**config.mk**
```make
export PLATFORM = asap7
export DESIGN_NAME = tick_monitor
export DESIGN_NICKNAME = d
export VERILOG_FILES = /design/src/rtl/tick_monitor_pkg.sv /design/src/rtl/sat_counter.sv /design/src/rtl/tick_monitor.sv
export SDC_FILE = /design/constraint.sdc
export NUM_CORES = 1
export LEC_CHECK = 0
export ABC_CLOCK_PERIOD_IN_PS = 603
export BUFFER_PORTS_ARGS = -buffer_cell BUFx3_ASAP7_75t_R
export CAP_MARGIN = 20
export CORE_MARGIN = 1
export CORE_UTILIZATION = 30
export CORNER = BC
export CTS_BUF_LIST = BUFx4_ASAP7_75t_R BUFx8_ASAP7_75t_R BUFx16f_ASAP7_75t_R
export CTS_CLUSTER_SIZE = 28
export DETAILED_ROUTE_END_ITERATION = 10
export SLEW_MARGIN = 20
export SYNTH_ARGS = -nofsm -noshare
export SYNTH_HDL_FRONTEND = slang
export SYNTH_SLANG_ARGS = --single-unit
export TNS_END_PERCENT = 50
```
**constraint.sdc**
```tcl
# times in ps, capacitances in fF
create_clock -name clk -period 603 [get_ports clk]
set_input_delay 0 -clock clk [delete_from_list [all_inputs] [get_ports clk]]
set_output_delay 0 -clock clk [all_outputs]
set_load 5 [all_outputs]
```
**src/rtl/tick_monitor_pkg.sv**
```systemverilog
// Shared definitions for the tick monitor and the upstream wrap-counter block:
// FSM state encoding and default timing constants.
package tick_monitor_pkg;

  typedef enum logic [1:0] {
    StHunt   = 2'd0,
    StAcq    = 2'd1,
    StLocked = 2'd2
  } tick_state_e;

  localparam int unsigned DefaultPeriod    = 53;
  localparam int unsigned DefaultCw        = 6;
  localparam int unsigned DefaultLockCount = 3;
  localparam int unsigned ErrCountWidth    = 8;

endpackage

```
**src/rtl/sat_counter.sv**
```systemverilog
// Increment-enable counter that sticks at its all-ones value instead of wrapping.
module sat_counter #(
  parameter int unsigned Width = 8
) (
  input  logic             clk,
  input  logic             reset,
  input  logic             inc,
  output logic [Width-1:0] count
);

  logic [Width-1:0] count_q, count_d;

  always_comb begin
    count_d = count_q;
    if (inc && (count_q != {Width{1'b1}})) begin
      count_d = count_q + Width'(1);
    end
  end

  always_ff @(posedge clk or posedge reset) begin
    if (reset) begin
      count_q <= '0;
    end else begin
      count_q <= count_d;
    end
  end

  assign count = count_q;

endmodule

```
**src/rtl/tick_monitor.sv**
```systemverilog
// Watches a periodic one-cycle strobe, locks after a run of correctly spaced ticks,
// and flags early or missing ticks once locked.
module tick_monitor
  import tick_monitor_pkg::*;
#(
  parameter int unsigned PERIOD     = DefaultPeriod,
  parameter int unsigned CW         = DefaultCw,
  parameter int unsigned LOCK_COUNT = DefaultLockCount
) (
  input  logic                     clk,
  input  logic                     reset,
  input  logic                     tick_in,
  output logic                     locked,
  output logic                     err,
  output logic [ErrCountWidth-1:0] err_count,
  output logic [CW-1:0]            last_period,
  output logic [1:0]               state
);

  localparam logic [CW-1:0] GapLast    = CW'(PERIOD - 1);
  localparam logic [3:0]    LockTarget = 4'(LOCK_COUNT);

  tick_state_e   state_q, state_d;
  logic [CW-1:0] gap_q, gap_d;
  logic [CW-1:0] last_period_q, last_period_d;
  logic [3:0]    good_cnt_q, good_cnt_d;
  logic          err_q, err_d;
  logic          at_last;
  logic [CW-1:0] gap_inc;

  // A tick seen while the gap sits at PERIOD-1 is on time; no tick then means it was missed.
  assign at_last = (gap_q == GapLast);
  assign gap_inc = gap_q + CW'(1);

  always_comb begin
    state_d       = state_q;
    gap_d         = tick_in ? '0 : gap_inc;
    last_period_d = last_period_q;
    good_cnt_d    = good_cnt_q;
    err_d         = 1'b0;

    case (state_q)
      StHunt: begin
        gap_d = '0;
        if (tick_in) begin
          state_d    = StAcq;
          good_cnt_d = '0;
        end
      end

      StAcq: begin
        if (tick_in) begin
          last_period_d = gap_inc;
          if (at_last) begin
            if ((good_cnt_q + 4'd1) == LockTarget) begin
              state_d    = StLocked;
              good_cnt_d = '0;
            end else begin
              good_cnt_d = good_cnt_q + 4'd1;
            end
          end else begin
            good_cnt_d = '0;
          end
        end else if (at_last) begin
          state_d    = StHunt;
          good_cnt_d = '0;
          gap_d      = '0;
        end
      end

      StLocked: begin
        if (tick_in) begin
          last_period_d = gap_inc;
          if (!at_last) begin
            err_d      = 1'b1;
            state_d    = StAcq;
            good_cnt_d = '0;
          end
        end else if (at_last) begin
          err_d      = 1'b1;
          state_d    = StHunt;
          good_cnt_d = '0;
          gap_d      = '0;
        end
      end

      default: begin
        state_d    = StHunt;
        gap_d      = '0;
        good_cnt_d = '0;
      end
    endcase
  end

  always_ff @(posedge clk or posedge reset) begin
    if (reset) begin
      state_q       <= StHunt;
      gap_q         <= '0;
      last_period_q <= '0;
      good_cnt_q    <= '0;
      err_q         <= 1'b0;
    end else begin
      state_q       <= state_d;
      gap_q         <= gap_d;
      last_period_q <= last_period_d;
      good_cnt_q    <= good_cnt_d;
      err_q         <= err_d;
    end
  end

  // Counts on the same edge that registers err.
  sat_counter #(
    .Width(ErrCountWidth)
  ) u_err_count (
    .clk  (clk),
    .reset(reset),
    .inc  (err_d),
    .count(err_count)
  );

  assign locked      = (state_q == StLocked);
  assign err         = err_q;
  assign last_period = last_period_q;
  assign state       = state_q;

endmodule

```
==> metrics.txt <==
Hold Buf Count CTS 2; YS warnings 1; dpl ws 385 ps; Total GRT Usage 0.0406; Layout area overhead 22.8%; total wire length 335 um; Rows 30; Final min period approximately 220 ps; synthesized area per cell 0.139 um^2; RSZ-0062 raised after global routing false; PortBufs 20; cells after synthesis 150; M4 wire len 16 um; Routed WL per cell 1.30 um; Worst Clk Skew 1.88 ps; total power per unit cell area 3990 mW/mm^2; Final setup viols 0; unique cell type count in the Yosys netlist 24; CTS tree built; Die H roughly 10 um; CTS Buf Count 3; switch share 0.322; Final Hold Vio Count 8; status finished with violations; fillers around 360; Final ANT Viol Nets 0; final instance area 25.5 um^2; flops & latches, synth 27; Setup Buffers After CTS 0; PostCTS Resize Cnt 0; CTS root buffer BUFx4; CTS H-Tree Depth 1; Die ar. 107 um^2; worst min path class in2async; Internal Power 69.1 uW; DRC violation count after routing 0; count leader, synth INVx1; CP arrival 249 ps; Leak Pwr 12.8 nW; WL M2 140 um; Crit Path Max Fanout 6; Final Slew Violations 0; worst-margin pin slew 167 ps; Final Wtd Congestion 0.524; Setup CP Type reg2reg; setup TNS 0 ps; VDD IR max 0.974 mV; Synth area leader DFFASRHQNx1; Achievable Freq roughly 4500 MHz; largest cells by area after synthesis DFFASRHQNx1 49%, INVx1 6.5%, AND2x2 5.5%, AO21x1 5.5%, NOR2x1 4.6%; switching power 32.9 uW; M3 WL 162 um; Reg clk slew, reported paths 20 ps; Clk Latency, worst-skew pair roughly 40 ps; drt first pass iters 2; Clk network pwr share 0.352; first-pass GRT wire length 566 um; crit share post-route 0.367; top layer reached by signal wires M5; vias post-DR 1,385; post-DP HPWL approximately 260 um; post-synthesis sequential area ratio 0.492; Synth top area share 0.492; drt via density 5.37; clk buf depth 2; top_reg_cell synth DFFASRHQNx1; final worst setup slack 382 ps; R2R Path Start gap_q[0]$_DFF_PP0_; share of layout cells above drive strength 1 0.273; largest net degree at the start of global routing 28; Crit. Startpoint gap_q[0]$_DFF_PP0_; area of the core 66.9 um^2; Final #Nets 202; Initial DRC Count 38; Inserted Diodes 0; share of async-settable or async-resettable flops after synthesis 1.00; Seq pwr share 0.473; Max-cap violations 0; Commonest cells post-synth 31 x INVx1, 27 x DFFASRHQNx1, 13 x AND2x2, 13 x AO21x1, 11 x NOR2x1; Die Width between 10 and 15 um; Top-Level Pins 21; grt total ovfl 0; Slew HR 0.478; Worst setup SP type flip-flop; required time of the critical path 631 ps; placed cell area 25.0 um^2; Setup crit end kind flip-flop; Combinational Power Share 0.175; final hold slack -2.44 ps; vias in the first global route 1,238; failing checks hold timing; Initial Utilization 0.311; Design Power 102 uW; CTS sink cnt 27; Synth Cell Area ~21 um^2
## state kept, by name, indices dropped and copies added, names as in the netlist
signal             flops
err                    1
good_cnt_q             4
last_period            6
state                  2
u_err_count.count      8
gap_q                  6
## power groups by stage
| stage | registers (mW) | logic [mW] | clock network [mW] |
|---|---|---|---|
| 6_report | 0.0483 | 0.0178 | 0.0359 |
| 4_1_cts | 0.0482 | 0.0180 | 0.0367 |
| 3_3_place_gp | 0.0496 | 0.0177 | 0 |
| 2_1_floorplan | 0.0494 | 0.0140 | 0 |
| 5_1_grt | 0.0484 | 0.0188 | 0.0382 |
| 3_5_place_dp | 0.0496 | 0.0177 | 0 |
## metal layers
metal	up-vias	global-route usage
M7	-	0
M6	0	0
M5	0	0.0206
M4	16	0.00898
M3	55	0.0757
M2	774	0.0936
M1	540	-
## cells by family after synthesis
kind of cell / Yosys count / synth area share
and+or+nand+nor: 50 / 0.214
buffers and inverters: 37 / 0.0946
DFF: 27 / 0.492
AOI/OAI and AO/OA: 25 / 0.119
xor gates and xnor gates: 9 / 0.0715
adders and majority gates: 1 / 0.00631
other: 1 / 0.00210
## cells in the final DEF (no fill, tap or decap)
| cell type | n |
|---|---|
| OR3x1 | 10 |
| INVx2 | 1 |
| AOI21x1 | 1 |
| AND2x2 | 13 |
| OAI21x1 | 1 |
| OA21x2 | 6 |
| XNOR2x2 | 6 |
| DFFASRHQNx1 | 27 |
| BUFx2 | 2 |
| XNOR2x1 | 3 |
| AND4x1 | 1 |
| NAND2x1 | 3 |
| BUFx3 | 20 |
| AND3x1 | 7 |
| TIEHIx1 | 27 |
| OR4x1 | 5 |
| MAJx2 | 1 |
| NOR2x1 | 11 |
| AO32x1 | 3 |
| AO21x1 | 13 |
| AO221x1 | 1 |
| BUFx4 | 4 |
| INVx5 | 1 |
| INVx1 | 31 |
## worst paths after layout
| path | endpoint | slack [ps] | depth (start not counted) |
|---|---|---|---|
| min | u_err_count.count[3]$_DFFE_PP0P_ | -2 | 2 |
| max reg2reg | u_err_count.count[3]$_DFFE_PP0P_ | 382 | 6 |
| max | u_err_count.count[3]$_DFFE_PP0P_ | 382 | 6 |
| max in group asynchronous | last_period[4]$_DFFE_PP0P_ | 580 | 2 |
| min reg2reg | u_err_count.count[3]$_DFFE_PP0P_ | 47 | 2 |
| min in group clk | state[0]$_DFFE_PP0P_ | 1 | 4 |
## through the flow
step	hold slack, ps	util	std cells
after detailed placement	21.5	0.373	252
final	-2.44	0.382	258
after CTS	0.472	0.382	258
after floorplan	19.0	-	176
after global routing	1.66	0.382	258
after global placement	21.7	0.373	252
## worst max-delay path, stage by stage, from the launching register on
cell and delay [ps]:
DFFASRHQNx1 55, INVx1 17, OR4x1 28, OR4x1 30
AO32x1 35, OR4x1 33, XNOR2x1 10
## area by class of cell
cell class,count,area (um^2),area share
Tap cell,60,1.75,0.0685
Clock buffer,4,0.408,0.0160
Sequential cell,27,10.2,0.401
Inverter,33,1.52,0.0594
Multi-Input combinational cell,85,8.56,0.335
Tie cell,27,1.18,0.0462
Timing Repair Buffer,22,1.90,0.0742
(Power assumes the default switching activity.)
